--- config.mk ---
export PLATFORM = asap7
export DESIGN_NAME = pulse_stretcher
export DESIGN_NICKNAME = d
export VERILOG_FILES = /design/src/rtl/pulse_stretcher_pkg.sv /design/src/rtl/pulse_stretcher_sat_counter.sv /design/src/rtl/pulse_stretcher.sv
export SDC_FILE = /design/constraint.sdc
export NUM_CORES = 1
export LEC_CHECK = 0
export BUFFER_PORTS_ARGS = -buffer_cell BUFx2_ASAP7_75t_R
export CORE_AREA = 1 1 5.1 5.3
export CORNER = WC
export CTS_CLUSTER_SIZE = 14
export DETAILED_ROUTE_END_ITERATION = 10
export DIE_AREA = 0 0 6.1 6.3
export PLACE_DENSITY = 0.8
export RECOVER_POWER = 25
export SLEW_MARGIN = 20
export SYNTH_ARGS = -nofsm -noshare
export SYNTH_HDL_FRONTEND = slang
export SYNTH_SLANG_ARGS = --single-unit
--- constraint.sdc ---
# times in ps, capacitances in fF
create_clock -name clk -period 710 [get_ports clk]
set_input_delay 35.5 -clock clk [delete_from_list [all_inputs] [get_ports clk]]
set_output_delay 35.5 -clock clk [all_outputs]
set_load 5 [all_outputs]
--- src/rtl/pulse_stretcher_pkg.sv ---
// Shared types for the pulse stretcher: the output FSM state encoding.
package pulse_stretcher_pkg;
    typedef enum logic [1:0] {IDLE, ON, GAP} ps_state_t;
endpackage

--- src/rtl/pulse_stretcher_sat_counter.sv ---
// Saturating up/down counter holding the pending-event count; o_ovf strobes
// when an increment is refused because the count is already at MAX.
module sat_counter #(
    parameter int MAX = 3,
    parameter int W   = $clog2(MAX + 1)
) (
    input  logic         clk,
    input  logic         reset,
    input  logic         i_inc,
    input  logic         i_dec,
    output logic [W-1:0] o_count,
    output logic         o_ovf
);
    logic [W-1:0] r_count;

    // Simultaneous inc and dec cancel, so a full counter never drops in that case.
    always_ff @(posedge clk or posedge reset) begin
        if (reset) begin
            r_count <= '0;
        end else if (i_inc && !i_dec) begin
            if (r_count != W'(MAX))
                r_count <= r_count + W'(1);
        end else if (i_dec && !i_inc && r_count != '0) begin
            r_count <= r_count - W'(1);
        end
    end

    assign o_count = r_count;
    assign o_ovf   = i_inc && !i_dec && (r_count == W'(MAX));
endmodule

--- src/rtl/pulse_stretcher.sv ---
// Stretches single-cycle events into ON_CYCLES-long output pulses separated by
// GAP_CYCLES low cycles; overflow flag is built only with PULSE_STRETCH_OVF_EN.
module pulse_stretcher
    import pulse_stretcher_pkg::*;
#(
    parameter int ON_CYCLES   = 4,
    parameter int GAP_CYCLES  = 2,
    parameter int MAX_PENDING = 3
) (
    input  logic                               clk,
    input  logic                               reset,
    input  logic                               pulse,
    output logic                               out,
    output logic                               busy,
    output logic [$clog2(MAX_PENDING+1)-1:0]   pending,
    output logic                               ovf
);
    localparam int CMAX = (ON_CYCLES > GAP_CYCLES) ? ON_CYCLES : GAP_CYCLES;
    localparam int CW   = $clog2(CMAX + 1);
    localparam int PW   = $clog2(MAX_PENDING + 1);

    ps_state_t     r_state, w_state_nxt;
    logic [CW-1:0] r_cnt, w_cnt_nxt;
    logic          r_out, r_busy;
    logic          w_enq, w_deq, w_drop;
    logic [PW-1:0] w_pending;

    always_ff @(posedge clk or posedge reset) begin
        if (reset) begin
            r_state <= IDLE;
            r_cnt   <= '0;
            r_out   <= 1'b0;
            r_busy  <= 1'b0;
        end else begin
            r_state <= w_state_nxt;
            r_cnt   <= w_cnt_nxt;
            r_out   <= (w_state_nxt == ON);
            r_busy  <= (w_state_nxt != IDLE);
        end
    end

    // At the end of a gap an event arriving on that same edge starts the next
    // pulse directly, so nothing is ever parked in the queue while IDLE.
    always_comb begin
        w_state_nxt = r_state;
        w_cnt_nxt   = r_cnt;
        w_deq       = 1'b0;
        case (r_state)
            IDLE: begin
                if (pulse) begin
                    w_state_nxt = ON;
                    w_cnt_nxt   = CW'(1);
                end
            end
            ON: begin
                if (r_cnt == CW'(ON_CYCLES)) begin
                    if (GAP_CYCLES == 0) begin
                        w_deq       = (w_pending != '0) || pulse;
                        w_state_nxt = w_deq ? ON : IDLE;
                        w_cnt_nxt   = w_deq ? CW'(1) : '0;
                    end else begin
                        w_state_nxt = GAP;
                        w_cnt_nxt   = CW'(1);
                    end
                end else begin
                    w_cnt_nxt = r_cnt + CW'(1);
                end
            end
            GAP: begin
                if (r_cnt == CW'(GAP_CYCLES)) begin
                    w_deq       = (w_pending != '0) || pulse;
                    w_state_nxt = w_deq ? ON : IDLE;
                    w_cnt_nxt   = w_deq ? CW'(1) : '0;
                end else begin
                    w_cnt_nxt = r_cnt + CW'(1);
                end
            end
            default: begin
                w_state_nxt = IDLE;
                w_cnt_nxt   = '0;
            end
        endcase
    end

    assign w_enq = pulse && (r_state != IDLE);

    sat_counter #(.MAX(MAX_PENDING), .W(PW)) u_pending (
        .clk     (clk),
        .reset   (reset),
        .i_inc   (w_enq),
        .i_dec   (w_deq),
        .o_count (w_pending),
        .o_ovf   (w_drop)
    );

`ifdef PULSE_STRETCH_OVF_EN
    logic r_ovf;
    always_ff @(posedge clk or posedge reset) begin
        if (reset)
            r_ovf <= 1'b0;
        else if (w_drop)
            r_ovf <= 1'b1;
    end
    assign ovf = r_ovf;
`else
    logic w_unused_drop;
    assign w_unused_drop = w_drop;
    assign ovf = 1'b0;
`endif

    assign out     = r_out;
    assign busy    = r_busy;
    assign pending = w_pending;
endmodule

--- asap7_excerpts/config.mk ---
# From asap7/config.mk (excerpt)
# A value set with ?= is a default, which the design's own settings replace.
export DONT_USE_CELLS          = *x1p*_ASAP7* *xp*_ASAP7*
export DONT_USE_CELLS          += SDF* ICG*
export IO_PLACER_H             ?= M4
export IO_PLACER_V             ?= M5
export MIN_ROUTING_LAYER       ?= M2
export MIN_CLK_ROUTING_LAYER   ?= M4
export MAX_ROUTING_LAYER       ?= M7
--- asap7_excerpts/tech.lef ---
# From asap7/lef/asap7_tech_1x_201209.lef (excerpt)
LAYER M2
  TYPE ROUTING ;
  DIRECTION HORIZONTAL ;
  WIDTH 0.018 ;
  PITCH 0.045 0.036 ;
END M2
LAYER M3
  TYPE ROUTING ;
  DIRECTION VERTICAL ;
  PITCH 0.036 ;
  WIDTH 0.018 ;
END M3
LAYER M4
  TYPE ROUTING ;
  DIRECTION HORIZONTAL ;
  PITCH 0.048 ;
  WIDTH 0.024 ;
END M4
LAYER M5
  TYPE ROUTING ;
  DIRECTION VERTICAL ;
  PITCH 0.048 ;
  WIDTH 0.024 ;
END M5
LAYER M6
  TYPE ROUTING ;
  DIRECTION HORIZONTAL ;
  PITCH 0.064 ;
  WIDTH 0.032 ;
END M6
LAYER M7
  TYPE ROUTING ;
  DIRECTION VERTICAL ;
  PITCH 0.064 ;
  WIDTH 0.032 ;
  TYPE ROUTING ;
  DIRECTION VERTICAL ;
END M7
# From asap7/lef/asap7sc7p5t_28_R_1x_220121a.lef (excerpt)
SITE asap7sc7p5t
  CLASS CORE ;
  SIZE 0.054 BY 0.270 ;
END asap7sc7p5t
--- asap7_excerpts/setRC.tcl ---
# From asap7/setRC.tcl (excerpt)
# kohm/um and fF/um, for estimates until the routed wires are extracted.
set_layer_rc -layer M2 -resistance 4.62311E-02 -capacitance 1.84542E-01
set_layer_rc -layer M3 -resistance 3.63251E-02 -capacitance 1.53955E-01
set_layer_rc -layer M4 -resistance 2.03083E-02 -capacitance 1.89434E-01
set_layer_rc -layer M5 -resistance 1.93005E-02 -capacitance 1.71593E-01
set_layer_rc -layer M6 -resistance 1.18619E-02 -capacitance 1.76146E-01
set_layer_rc -layer M7 -resistance 1.25311E-02 -capacitance 1.47030E-01
set_wire_rc -signal -resistance 3.23151E-02 -capacitance 1.73323E-01
set_wire_rc -clock -resistance 5.13971E-02 -capacitance 1.44549E-01
--- asap7_excerpts/cells.lib ---
/* An excerpt, not the whole library; the values are those that the flow read. It holds, for a
   selection of cell families, the type with the most total area after synthesis of the first run.
   It also covers part of the worst setup path after synthesis of the first run. Some of that path's
   arcs have their delay table, with only the index points near the path's slews and loads. All
   files have the units and conditions of the first. Other cells, attributes and tables are omitted.
   */
/* asap7/lib/NLDM/asap7sc7p5t_AO_RVT_SS_nldm_211120.lib.gz */
library (asap7sc7p5t_AO_RVT_SS_nldm_211120) {
  delay_model : table_lookup;
  capacitive_load_unit (1,ff);
  leakage_power_unit : "1pW";
  time_unit : "1ps";
  voltage_unit : "1V";
  input_threshold_pct_fall : 50;
  input_threshold_pct_rise : 50;
  nom_temperature : 100;
  nom_voltage : 0.63;
  output_threshold_pct_fall : 50;
  output_threshold_pct_rise : 50;
  slew_lower_threshold_pct_fall : 10;
  slew_lower_threshold_pct_rise : 10;
  slew_upper_threshold_pct_fall : 90;
  slew_upper_threshold_pct_rise : 90;
  operating_conditions (PVT_0P63V_100C) {
    process : 1;
    temperature : 100;
    voltage : 0.63;
  }
  lu_table_template (delay_template_7x7_x1) {
    variable_1 : input_net_transition;
    variable_2 : total_output_net_capacitance;
  }
  cell (AO21x1_ASAP7_75t_R) {
    area : 0.08748;
    pin (Y) {
      direction : output;
      function : "(A1 * A2) + (B)";
      timing () {
        related_pin : "A2";
        timing_sense : positive_unate;
        timing_type : combinational;
        cell_rise (delay_template_7x7_x1) {
          index_1 ("20, 40");
          index_2 ("0.72, 1.44");
          values ( \
            "29.2245, 34.4322", \
            "34.8006, 40.0565" \
          );
        }
      }
    }
    pin (A1) {
      direction : input;
      capacitance : 0.514506;
    }
    pin (A2) {
      direction : input;
      capacitance : 0.528252;
    }
    pin (B) {
      direction : input;
      capacitance : 0.529141;
    }
  }
}
/* asap7/lib/NLDM/asap7sc7p5t_INVBUF_RVT_SS_nldm_220122.lib.gz */
library (asap7sc7p5t_INVBUF_RVT_SS_nldm_211120) {
  lu_table_template (delay_template_7x7_x1) {
    variable_1 : input_net_transition;
    variable_2 : total_output_net_capacitance;
  }
  cell (BUFx6f_ASAP7_75t_R) {
    area : 0.1458;
    pin (Y) {
      direction : output;
      function : "A";
      timing () {
        related_pin : "A";
        timing_sense : positive_unate;
        timing_type : combinational;
        cell_fall (delay_template_7x7_x1) {
          index_1 ("20, 40, 80");
          index_2 ("2.88, 5.76, 11.52");
          values ( \
            "28.8082, 32.1925, 37.8381", \
            "35.6888, 39.0962, 44.7122", \
            "45.8207, 49.4843, 55.4354" \
          );
        }
      }
    }
    pin (A) {
      direction : input;
      capacitance : 1.11924;
    }
  }
}
/* asap7/lib/NLDM/asap7sc7p5t_OA_RVT_SS_nldm_211120.lib.gz */
library (asap7sc7p5t_OA_RVT_SS_nldm_211120) {
  lu_table_template (delay_template_7x7_x1) {
    variable_1 : input_net_transition;
    variable_2 : total_output_net_capacitance;
  }
  cell (OA211x2_ASAP7_75t_R) {
    area : 0.11664;
    pin (Y) {
      direction : output;
      function : "(A1 * B * C) + (A2 * B * C)";
      timing () {
        related_pin : "A2";
        timing_sense : positive_unate;
        timing_type : combinational;
        cell_rise (delay_template_7x7_x1) {
          index_1 ("5, 10, 20");
          index_2 ("1.44, 2.88, 5.76");
          values ( \
            "37.2844, 43.7591, 54.6589", \
            "38.6386, 45.1171, 56.013", \
            "41.541, 48.0157, 58.9054" \
          );
        }
      }
    }
    pin (A1) {
      direction : input;
      capacitance : 0.452518;
    }
    pin (A2) {
      direction : input;
      capacitance : 0.481403;
    }
    pin (B) {
      direction : input;
      capacitance : 0.364942;
    }
    pin (C) {
      direction : input;
      capacitance : 0.375156;
    }
  }
  cell (OA21x2_ASAP7_75t_R) {
    area : 0.10206;
    leakage_power () {
      value : 2495.68;
    }
    pin (Y) {
      direction : output;
      function : "(A1 * B) + (A2 * B)";
    }
    pin (A1) {
      direction : input;
      capacitance : 0.513005;
    }
    pin (A2) {
      direction : input;
      capacitance : 0.542924;
    }
    pin (B) {
      direction : input;
      capacitance : 0.531608;
    }
  }
}
/* asap7/lib/NLDM/asap7sc7p5t_SEQ_RVT_SS_nldm_220123.lib */
library (asap7sc7p5t_SEQ_RVT_SS_nldm_220123) {
  lu_table_template (delay_template_7x7) {
    variable_1 : input_net_transition;
    variable_2 : total_output_net_capacitance;
  }
  cell (DFFASRHQNx1_ASAP7_75t_R) {
    area : 0.37908;
    leakage_power () {
      value : 4004.39;
    }
    pin (QN) {
      direction : output;
      function : "IQN";
      timing () {
        related_pin : "CLK";
        timing_sense : non_unate;
        timing_type : rising_edge;
        cell_fall (delay_template_7x7) {
          index_1 ("5, 10, 20");
          index_2 ("0.72, 1.44, 2.88");
          values ( \
            "80.3453, 89.6984, 103.894", \
            "82.1774, 91.5516, 105.75", \
            "85.879, 95.2297, 109.433" \
          );
        }
      }
    }
    pin (CLK) {
      direction : input;
      capacitance : 0.433982;
    }
    pin (D) {
      direction : input;
      capacitance : 0.527811;
    }
    pin (RESETN) {
      direction : input;
      capacitance : 0.704025;
    }
    pin (SETN) {
      direction : input;
      capacitance : 1.02641;
    }
    ff (IQN,IQNN) {
      clear : "!SETN";
      clocked_on : "CLK";
      next_state : "!D";
      preset : "!RESETN";
    }
  }
}
/* asap7/lib/NLDM/asap7sc7p5t_SIMPLE_RVT_SS_nldm_211120.lib.gz */
library (asap7sc7p5t_SIMPLE_RVT_SS_nldm_211120) {
  lu_table_template (delay_template_7x7_x1) {
    variable_1 : input_net_transition;
    variable_2 : total_output_net_capacitance;
  }
  cell (NAND2x1_ASAP7_75t_R) {
    area : 0.08748;
    pin (Y) {
      direction : output;
      function : "(!A) + (!B)";
      timing () {
        related_pin : "A";
        timing_sense : negative_unate;
        timing_type : combinational;
        cell_rise (delay_template_7x7_x1) {
          index_1 ("10, 20, 40");
          index_2 ("1.44, 2.88");
          values ( \
            "21.5823, 30.9931", \
            "25.1208, 34.5319", \
            "32.5429, 42.1174" \
          );
        }
      }
    }
    pin (A) {
      direction : input;
      capacitance : 0.924899;
    }
    pin (B) {
      direction : input;
      capacitance : 0.924444;
    }
  }
  cell (OR2x2_ASAP7_75t_R) {
    area : 0.08748;
    pin (Y) {
      direction : output;
      function : "(A) + (B)";
      timing () {
        related_pin : "B";
        timing_sense : positive_unate;
        timing_type : combinational;
        cell_rise (delay_template_7x7_x1) {
          index_1 ("20, 40, 80");
          index_2 ("1.44, 2.88");
          values ( \
            "30.8943, 36.2329", \
            "37.8395, 43.1584", \
            "48.3695, 53.9155" \
          );
        }
      }
    }
    pin (A) {
      direction : input;
      capacitance : 0.473034;
    }
    pin (B) {
      direction : input;
      capacitance : 0.486821;
    }
  }
  cell (OR3x1_ASAP7_75t_R) {
    area : 0.08748;
    leakage_power () {
      value : 1201.74;
    }
    pin (Y) {
      direction : output;
      function : "(A) + (B) + (C)";
    }
    pin (A) {
      direction : input;
      capacitance : 0.549179;
    }
    pin (B) {
      direction : input;
      capacitance : 0.510903;
    }
    pin (C) {
      direction : input;
      capacitance : 0.511424;
    }
  }
}
[Cells and area after synthesis of the first run, for the excerpt's cell types]
Cells by type
  DFFASRHQNx1: number 8, area of all instances 3.033 um^2
  OR3x1: number 7, area of all instances 0.612 um^2
  OA21x2: number 5, area of all instances 0.510 um^2
  AO21x1: number 5, area of all instances 0.437 um^2
  NAND2x1: number 5, area of all instances 0.437 um^2
  OR2x2: number 5, area of all instances 0.437 um^2
  BUFx6f: number 2, area of all instances 0.292 um^2
  OA211x2: number 2, area of all instances 0.233 um^2
  types not in the excerpt (20): number 34, area of all instances 3.368 um^2
  total: number 73, area of all instances 9.360 um^2

[Worst setup path after synthesis of the first run, arc by arc]
Ideal clock, no wire load.
Launch
  kind: register -> register
  clock arrival at the launching flip-flop: 0.0 ps
Arcs
  DFFASRHQNx1: arc CLK->QN, edge in and out rise->fall, slew at the input 0.0 ps, fanout 1, output load 1.12 fF, cell delay 83.7 ps, output arrival 83.7 ps
  BUFx6f: arc A->Y, edge in and out fall->fall, slew at the input 40.5 ps, fanout 8, output load 5.78 fF, cell delay 39.2 ps, output arrival 122.9 ps
  NAND2x1: arc A->Y, edge in and out fall->rise, slew at the input 17.7 ps, fanout 3, output load 1.90 fF, cell delay 27.3 ps, output arrival 150.2 ps
  OR2x2: arc B->Y, edge in and out rise->rise, slew at the input 42.0 ps, fanout 4, output load 2.48 fF, cell delay 42.2 ps, output arrival 192.5 ps
  AO21x1: arc A2->Y, edge in and out rise->rise, slew at the input 24.9 ps, fanout 1, output load 0.48 fF, cell delay 28.9 ps, output arrival 221.3 ps
  OA211x2: arc A2->Y, edge in and out rise->rise, slew at the input 14.4 ps, fanout 1, output load 1.12 fF, cell delay 38.5 ps, output arrival 259.8 ps
  BUFx6f: arc A->Y, edge in and out rise->rise, slew at the input 20.3 ps, fanout 1, output load 0.53 fF, cell delay 23.1 ps, output arrival 282.9 ps
End of the path
  arrival: 282.9 ps
  required time: 677.6 ps
  setup slack: 394.6 ps

==> flow_metrics.env, run 1 <==
export IMPL_ant_nets=0
export IMPL_initial_utilization_pct=57.07
export IMPL_hpwlAfterDp_um=115.2
export IMPL_yosys_top_cells_area="DFFASRHQNx1 32%, OR3x1 6.5%, OA21x2 5.5%"
export IMPL_grt_pass1_wl_um=262
export IMPL_track_usage_pct=5.415
export IMPL_drcViolationCount=0
export IMPL_maxSlewViolCount=0
export IMPL_rsz0062_at_grt="false"
export IMPL_layout_min_cycle_time_ps=349.5
export IMPL_yosys_area_share_simple_pct=28.97
export IMPL_ff2ff_path_depth=4
export IMPL_synth_compound_area_share_pct=21.34
export IMPL_htree_levels=1
export IMPL_synth_area_um2=9.360
export IMPL_yosys_register_bits=8
export IMPL_core_um2=16.40
export IMPL_yosysUniqueCellTypes=28
export IMPL_fmax_ghz=2.861
export IMPL_fin_area_um2=10.26
export IMPL_dr_pass1_iters=2
export IMPL_cts_setup_buffers=0
export IMPL_numPortBuffers=6
export IMPL_vias=647
export IMPL_synth_adder_area_share_pct=0
export IMPL_synth_xor_area_share_pct=1.713
export IMPL_grt_pass1_vias=602
export IMPL_endpoint_kind="flop"
export IMPL_final_hold_viol_count=0
export IMPL_max_slew_margin_rel_pct=53.98
export IMPL_finClkSkew_ps=2.949
export IMPL_synth_comb_area_leader="simple AND/OR/NAND/NOR gates"
export IMPL_fin_crit_sh_pct=49.23
export IMPL_cts_resized_gates=0
export IMPL_layout_drive_gt1_share_pct=34.15
export IMPL_ys_seq_area_share_pct=32.40
export IMPL_fin_nets=87
export IMPL_critPathLaunchType="flop"
export IMPL_drtIter0Drc=14
export IMPL_fin_tns_setup_ps=0
export IMPL_crit_type="flop to flop"
export IMPL_die_x_um=6.100
export IMPL_wl_per_cell_um=1.339
export IMPL_clk_path_buf_depth=2
export IMPL_status="finished, final reports clean"
export IMPL_worst_slew_pin_slew_ps=147.3
export IMPL_place_congestion=0.4760
export IMPL_cts_hold_buf=0
export IMPL_wirelength_um=150
export IMPL_async_flop_share_pct=100.0
export IMPL_worstPathRequired_ps=736
export IMPL_grt_max_degree=13
export IMPL_synth_flop_cell="DFFASRHQNx1"
export IMPL_arrival_ps=376
export IMPL_yosysTopAreaCellShare_pct=32.40
export IMPL_crit_reg2reg_launch="out$_DFF_PP0_"
export IMPL_p_leak_nw=96.21
export IMPL_overflow=0
export IMPL_power_density_nw_per_um2=6241
export IMPL_clock_sinks=8
export IMPL_postSynthCellCount=73
export IMPL_die_h_um=6.300
export IMPL_dieArea_um2=38.43
export IMPL_cts_inserted_buffers=3
export IMPL_synth_avg_cell_area_um2=0.1282
export IMPL_vias_per_cell=5.777
export IMPL_root_buffer="BUFx2"
export IMPL_yosysWarnings=1
export IMPL_placed_area_um2=10.05
export IMPL_hold_class="input port to asynchronous set/reset pin"
export IMPL_cts_tree="done"
export IMPL_ios=8
export IMPL_yosys_area_top_type="DFFASRHQNx1"
export IMPL_rows=15
export IMPL_reg2reg_slack_ps=360
export IMPL_r2r_end="u_pending.o_count[0]$_DFFE_PP0P_"
export IMPL_antennaDiodeCount=0
export IMPL_clk_transition_reported_paths_ps=23
export IMPL_crit_fanout=12
export IMPL_setup_violations_final=0
export IMPL_ir_drop_mv=1.418
export IMPL_clk_latency_ps=55
export IMPL_max_cap_viol_count=0
export IMPL_syn_to_final_growth_pct=9.661
export IMPL_fillers=99
[cell usage in the layout (no fill, tap or decap), types with 4 or more instances in the layout]
cell type,n
OA21x2,5
TIEHIx1,8
DFFASRHQNx1,8
NAND2x1,5
AO21x1,5
BUFx2,9
OR2x2,5
OAI21x1,4
INVx1,5
OR3x1,7
[Yosys cell counts, drive strengths merged (2+ instances only)]
library cell and n:
OA211 2, AO21 5, AND2 3, OR4 2, OAI21 4, OR3 7
NAND2 5, OA21 5, BUF 7, DFFASRHQN 8, INV 8, AND3 2
OR2 5, AOI211 2
[routing by layer]
metal	vias up	wire length, um	share of wire [%]	GRT usage [%]
M1	255	-	-	-
M2	331	54	36	13.24
M3	53	69	46	9.194
M4	8	21	14	1.376
M5	0	5	3.3	3.047
M6	0	0	0	0
M7	-	0	0	0
[worst max-delay path by stage]
stage / depth (start not counted) / startpoint / end / slack, ps
3_5_place_dp: 4 / out$_DFF_PP0_ / u_pending.o_count[0]$_DFFE_PP0P_ / 361
5_1_grt: 4 / out$_DFF_PP0_ / u_pending.o_count[0]$_DFFE_PP0P_ / 353
3_3_place_gp: 4 / out$_DFF_PP0_ / u_pending.o_count[0]$_DFFE_PP0P_ / 366
4_1_cts: 4 / out$_DFF_PP0_ / u_pending.o_count[0]$_DFFE_PP0P_ / 364
2_1_floorplan: 6 / r_cnt[0]$_DFFE_PP0P_ / r_cnt[0]$_DFFE_PP0P_ / 395
6_report: 4 / out$_DFF_PP0_ / u_pending.o_count[0]$_DFFE_PP0P_ / 360
[where the power goes]
group / switching, mW / total, mW / internal [mW]
clock network: 0.00338 / 0.00673 / 0.00335
logic: 0.0158 / 0.0332 / 0.0173
registers: 0.00838 / 0.0242 / 0.0158
[cell type report]
type	count	area [um2]	area share (%)
well taps	30	0.8748	8.523
flip-flops and latches	8	3.033	29.55
clock buffers	3	0.2187	2.131
repair buffers	6	0.4374	4.261
inverters	8	0.4374	4.261
multi-input cells	48	4.870	47.44
tie cells	9	0.3937	3.835
[critical path, stage by stage, from the launching register on]
cell,delay [ps]
DFFASRHQNx1,141
INVx2,43
OR4x1,62
OR3x1,50
NAND3x1,23
[sequential cells by signal, summed over array words and instances (netlist names)]
signal / flops
out: 1
busy: 1
u_pending.o_count: 2
r_state: 1
r_cnt: 3
[cell families (layout without fill, tap and decap cells)]
group	after synthesis	after routing
AO/OA/AOI/OAI	18	18
XOR/XNOR	1	1
other	2	9
AND/OR/NAND/NOR	29	29
flip-flops	8	8
buffers and inverters	15	17
[per-stage QoR]
stage	instances	power [mW]	hold slack [ps]	util, %	worst slack (ps)
final	112	0.06406	2.161	62.58	360.5
after global routing	112	0.06685	7.027	62.58	352.8
after CTS	112	0.06410	2.235	62.58	364.3
after detailed placement	109	0.05744	67.59	61.24	361.4
after global placement	109	0.05698	67.70	61.24	366.2
after floorplan	80	0.06042	33.52	-	394.6
No activity file was read; power rests on OpenSTA's default activity.
==> run 2: changes to the inputs <==
CORE_AREA = default   (was 1 1 5.1 5.3)
CORE_UTILIZATION = 56   (was default)
DIE_AREA = default   (was 0 0 6.1 6.3)
PLACE_DENSITY = 0.78   (was 0.8)
clock period = 345 ps   (was 710 ps; I/O delays follow)
==> run 2 against run 1 <==
Compared with the run above: sequential power increased by 88%; cell area increased by 3.0%; via count increased by 5.9%; worst hold slack improved by 4.2 ps; total power increased by 110%; critical path depth unchanged; sequential share of layout area decreased by 0.86 points; wire length increased by 4.0%.
==> flow_metrics.env, run 2 (synthesized netlist as in run 1, its figures left out) <==
export IMPL_status="finished, final reports clean"
export IMPL_drtIter0Drc=5
export IMPL_clk_transition_reported_paths_ps=25
export IMPL_initial_utilization_pct=61.14
export IMPL_rows=14
export IMPL_grt_max_degree=10
export IMPL_critPathMaxStageDelay_ps=129
export IMPL_vias_per_cell=5.957
export IMPL_pwr_share_comb_pct=55.8
export IMPL_max_slew_margin_rel_pct=62.73
export IMPL_dr_pass1_iters=2
export IMPL_cts_resized_gates=0
export IMPL_place_congestion=0.5045
export IMPL_switching_share_pct=42.97
export IMPL_fin_tns_setup_ps=0
export IMPL_fmax_ghz=3.043
export IMPL_top_layer="M5"
export IMPL_fin_nets=92
export IMPL_p_leak_nw=102.1
export IMPL_crit_family="simple AND/OR/NAND/NOR gates"
export IMPL_wl_per_cell_um=1.357
export IMPL_wirelength_um=156
export IMPL_wl_m3_um=75
export IMPL_layout_min_cycle_time_ps=328.7
export IMPL_numPortBuffers=6
export IMPL_antennaDiodeCount=0
export IMPL_grt_pass1_wl_um=264
export IMPL_clk_path_buf_depth=2
export IMPL_die_h_um=6.088
export IMPL_p_int_uw=77.82
export IMPL_layout_drive_gt1_share_pct=37.93
export IMPL_ant_nets=0
export IMPL_worst_slew_pin_slew_ps=119.3
export IMPL_maxSlewViolCount=0
export IMPL_fillers=94
export IMPL_crit_fanout=8
export IMPL_wl_m2_um=56
export IMPL_crit_type="flop to flop"
export IMPL_top_register="r_cnt"
export IMPL_root_buffer="BUFx2"
export IMPL_switchingPower_uw=58.71
export IMPL_path_cells="INVx2, OR4x1, OR3x1, NAND3x1"
export IMPL_drcViolationCount=0
export IMPL_vias=685
export IMPL_grt_pass1_vias=649
export IMPL_syn_to_final_growth_pct=12.93
export IMPL_finClkSkew_ps=3.130
export IMPL_cp_buffers_inverters=1
export IMPL_final_hold_viol_count=0
export IMPL_register_area_um2=3.033
export IMPL_slowest_stage="DFFASRHQNx1"
export IMPL_post_place_ws_ps=17.70
export IMPL_ir_drop_mv=3.430
export IMPL_rsz0062_at_grt="false"
export IMPL_worstPathRequired_ps=372
export IMPL_p_clk_share_pct=10.8
export IMPL_fin_crit_sh_pct=95.27
export IMPL_max_cap_viol_count=0
export IMPL_p_seq_share_pct=33.4
export IMPL_multi_input_area_um2=4.870
export IMPL_final_common_cell="BUFx2"
export IMPL_overflow=0
export IMPL_setup_violations_final=0
export IMPL_largest_reg_flops=3
export IMPL_ios=8
export IMPL_clk_latency_ps=57
export IMPL_arrival_ps=356
export IMPL_endpoint_kind="flop"
export IMPL_htree_levels=1
export IMPL_hpwlAfterDp_um=118.8
export IMPL_clock_sinks=8
export IMPL_dieArea_um2=37.06
export IMPL_cts_tree="done"
export IMPL_cts_inserted_buffers=3
export IMPL_final_cell_mix="14 x BUFx2, 8 x DFFASRHQNx1, 8 x TIEHIx1, 7 x OR3x1"
export IMPL_core_um2=15.31
export IMPL_critPathLaunchType="flop"
export IMPL_power_density_nw_per_um2=12930
export IMPL_hold_class="input port to flop"
export IMPL_track_usage_pct=5.970
export IMPL_wl_m4_um=18
export IMPL_layout_setup_ws_ps=16.33
export IMPL_die_x_um=6.088
==> run 2: path summary, 6_finish.rpt <==
path	depth (start not counted)	startpoint	slack [ps]	endpoint
setup / recovery	4	out$_DFF_PP0_	16	u_pending.o_count[0]$_DFFE_PP0P_
hold / removal	3	pulse	6	u_pending.o_count[0]$_DFFE_PP0P_
setup reg to reg	4	out$_DFF_PP0_	16	u_pending.o_count[0]$_DFFE_PP0P_
hold reg to reg	2	r_cnt[2]$_DFFE_PP0P_	120	r_state[1]$_DFF_PP0_
max in group asynchronous	3	reset	307	r_state[1]$_DFF_PP0_
min in group asynchronous	3	reset	9	r_cnt[0]$_DFFE_PP0P_
==> run 2: metal layers <==
metal	up-vias	GRT usage, %
M1	265	-
M2	364	12.03
M3	48	11.88
M4	8	2.243
M5	0	3.155
M6	0	0
M7	-	0
==> run 2: final cells by class <==
type	instances	share of cell area [%]
multi-input combinational	48	46.07
sequential	8	28.69
tap	28	7.724
timing repair buffer	11	7.586
inverter	8	4.138
tie	9	3.724
clock buffer	3	2.069
==> run 2: metrics by stage <==
| stage | hold WS, ps | cell area, um2 | instances | util [%] | total power, mW |
|---|---|---|---|---|---|
| floorplan | 15.27 | 9.667 | 80 | - | 0.1242 |
| global placement | 49.43 | 10.28 | 111 | 67.14 | 0.1208 |
| detailed placement | 50.48 | 10.28 | 111 | 67.14 | 0.1215 |
| CTS | 5.999 | 10.57 | 115 | 69.05 | 0.1361 |
| global route | 8.079 | 10.57 | 115 | 69.05 | 0.1415 |
| finish | 6.349 | 10.57 | 115 | 69.05 | 0.1366 |
==> run 2: what timing repair did <==
item,4_1_cts,5_1_grt
setup buffers,0,0
endpoints found under the hold margin,8,0
hold buffers,1,0
==> run 2: worst min-delay path: cells and delay by family <==
kind,cells,cell delay (ps)
buf+inv,1,27
simple gates,2,42
==> run 2: power groups by stage <==
stage,Combinational (mW),Sequential (mW),Clock [mW]
after floorplan,0.0873,0.0369,0
after global placement,0.0749,0.0458,0
after detailed placement,0.0757,0.0459,0
after CTS,0.0760,0.0454,0.0147
after global routing,0.0796,0.0464,0.0155
final,0.0763,0.0456,0.0148
==> run 3: changes to the inputs <==
SYNTH_HIERARCHICAL = 1   (was default)
SYNTH_MINIMUM_KEEP_SIZE = 0   (was default)
==> run 3 against run 2 <==
Compared with the run above: worst hold slack better by 0.50 ps; maximum frequency fell by 6.7%; highest routed layer unchanged; clock skew is 1.3 ps higher; largest cell class unchanged; critical path depth grew 3; area after synthesis fell by 1.5%; flip-flop and latch count unchanged; cell area is 12% higher; die area decreased by 1.0%; the run now ends with negative setup slack unresolved; clock power decreased by 8%; synthesized cell count shrank 4.1%; register-to-register slack lost 24 ps; via count rose by 5.5%.
==> flow_metrics.env, run 3 <==
export IMPL_wl_m3_um=77
export IMPL_post_place_ws_ps=-19.66
export IMPL_max_slew_margin_rel_pct=74.95
export IMPL_core_um2=15.10
export IMPL_ant_nets=0
export IMPL_crit_reg2reg_launch="u_pending/o_count[0]$_DFFE_PP0P_"
export IMPL_track_usage_pct=6.025
export IMPL_critPathLaunchType="flop"
export IMPL_total_power_uw=140.3
export IMPL_clk_transition_reported_paths_ps=24
export IMPL_syn_to_final_growth_pct=28.48
export IMPL_rsz0062_at_grt="true"
export IMPL_hpwlAfterDp_um=120.2
export IMPL_layout_drive_gt1_share_pct=54.00
export IMPL_cts_inserted_buffers=3
export IMPL_fin_area_um2=11.84
export IMPL_drcViolationCount=0
export IMPL_initial_utilization_pct=61.01
export IMPL_vias=723
export IMPL_die_h_um=6.056
export IMPL_synth_area_um2=9.215
export IMPL_vias_per_cell=5.648
export IMPL_clk_path_buf_depth=2
export IMPL_ir_drop_mv=3.703
export IMPL_numPortBuffers=6
export IMPL_final_common_cell="BUFx2"
export IMPL_worst_slew_pin_slew_ps=80.16
export IMPL_fin_crit_sh_pct=102.1
export IMPL_final_hold_viol_count=0
export IMPL_cts_tree="done"
export IMPL_grt_pass1_wl_um=280
export IMPL_status="finished, violations left"
export IMPL_top_register="r_cnt"
export IMPL_largest_reg_flops=3
export IMPL_switching_share_pct=39.74
export IMPL_hold_class="input port to asynchronous set/reset pin"
export IMPL_slowest_stage="DFFASRHQNx1"
export IMPL_htree_levels=1
export IMPL_fin_nets=105
export IMPL_reg2reg_slack_ps=-7
export IMPL_power_density_nw_per_um2=11850
export IMPL_critPathCapture="u_pending/o_count[0]$_DFFE_PP0P_"
export IMPL_grt_max_degree=10
export IMPL_critPathMaxStageDelay_ps=101
export IMPL_crit_type="flop to flop"
export IMPL_p_clk_share_pct=9.7
export IMPL_wl_m2_um=61
export IMPL_ios=8
export IMPL_pwr_share_comb_pct=64.7
export IMPL_wirelength_um=159
export IMPL_violations="negative setup slack"
export IMPL_layout_min_cycle_time_ps=352.3
export IMPL_root_buffer="BUFx2"
export IMPL_ff2ff_path_depth=7
export IMPL_placed_area_um2=11.02
export IMPL_p_int_uw=84.39
export IMPL_wl_m4_um=11
export IMPL_fmax_ghz=2.839
export IMPL_grt_pass1_vias=692
export IMPL_overflow=0
export IMPL_place_congestion=0.4853
export IMPL_final_cell_mix="24 x BUFx2, 8 x DFFASRHQNx1, 8 x TIEHIx1, 7 x INVx1, 7 x AO21x1"
export IMPL_setup_violations_final=2
export IMPL_antennaDiodeCount=0
export IMPL_max_cap_viol_count=0
export IMPL_maxSlewViolCount=0
export IMPL_fin_tns_setup_ps=-12.80
export IMPL_synth_avg_cell_area_um2=0.1316
export IMPL_clk_latency_ps=54
export IMPL_worstPathRequired_ps=370
export IMPL_clock_sinks=8
export IMPL_drtIter0Drc=10
export IMPL_p_seq_share_pct=25.6
export IMPL_finClkSkew_ps=4.382
export IMPL_postSynthCellCount=70
export IMPL_layout_setup_ws_ps=-7.270
export IMPL_die_x_um=6.056
export IMPL_dieArea_um2=36.68
export IMPL_crit_start="u_pending/o_count[0]$_DFFE_PP0P_"
export IMPL_switchingPower_uw=55.73
export IMPL_arrival_ps=378
export IMPL_rows=14
export IMPL_dr_pass1_iters=3
export IMPL_endpoint_kind="flop"
export IMPL_r2r_end="u_pending/o_count[0]$_DFFE_PP0P_"
export IMPL_path_cells="INVx2, OR3x1, AND3x4, AND2x4, AND3x1, AO21x1, AO221x2"
export IMPL_crit_fanout=4
export IMPL_wl_per_cell_um=1.242
export IMPL_yosysWarnings=33
export IMPL_p_leak_nw=140.0
## run 3: worst min-delay path by stage
stage	startpoint	endpoint	slack [ps]	cells after the start
2_1_floorplan	reset	u_pending/o_count[0]$_DFFE_PP0P_	-2	1
3_3_place_gp	reset	u_pending/o_count[1]$_DFFE_PP0P_	27	2
3_5_place_dp	reset	u_pending/o_count[1]$_DFFE_PP0P_	27	2
4_1_cts	reset	r_cnt[0]$_DFFE_PP0P_	5	3
5_1_grt	reset	r_cnt[1]$_DFFE_PP0P_	7	3
6_report	reset	r_cnt[0]$_DFFE_PP0P_	7	3
## run 3: stage by stage
| stage | std cells | hold WS (ps) | utilization [%] |
|---|---|---|---|
| after global placement | 119 | 27.04 | 72.97 |
| after floorplan | 76 | -1.912 | - |
| after CTS | 127 | 4.910 | 77.90 |
| final | 128 | 6.845 | 78.38 |
| after global routing | 128 | 6.578 | 78.38 |
| after detailed placement | 119 | 27.32 | 72.97 |
## run 3: power groups by stage
| stage | Combinational, mW | Sequential (mW) | Clock, mW |
|---|---|---|---|
| detailed placement | 0.0866 | 0.0369 | 0 |
| finish | 0.0907 | 0.0359 | 0.0136 |
| floorplan | 0.0801 | 0.0369 | 0 |
| CTS | 0.0899 | 0.0360 | 0.0134 |
| global route | 0.0942 | 0.0364 | 0.0146 |
| global placement | 0.0863 | 0.0365 | 0 |
## run 3: layout make-up
class | instances | area, um2
Multi-Input combinational cell | 41 | 4.695
Fill cell | 83 | 3.266
Sequential cell | 8 | 3.033
Timing Repair Buffer | 25 | 1.881
Tap cell | 28 | 0.8165
Inverter | 14 | 0.8019
Tie cell | 9 | 0.3937
Clock buffer | 3 | 0.2187
## run 3: timing repair
action | 4_1_cts | 5_1_grt
gates resized for setup | 3 | 0
setup buffers | 3 | 1
hold buffers | 2 | 0
pin swaps | 0 | 2
endpoints found under the hold margin | 8 | 0
endpoints found under the setup margin | 2 | 2
## run 3: critical path: cells and delay by family, from the launching register on
kind / cells / cell delay (ps)
simple gates: 4 / 137
flops: 1 / 101
buf+inv: 1 / 19
compound gates: 2 / 66
## run 3: layer usage
layer  global-route usage, %  share of wire [%]  up-vias
M1                         -                  -      283
M7                         0                  0        -
M5                     3.436                5.0        0
M4                    0.7160                6.9        7
M3                     11.52                 48       42
M2                     13.86                 38      391
M6                         0                  0        0
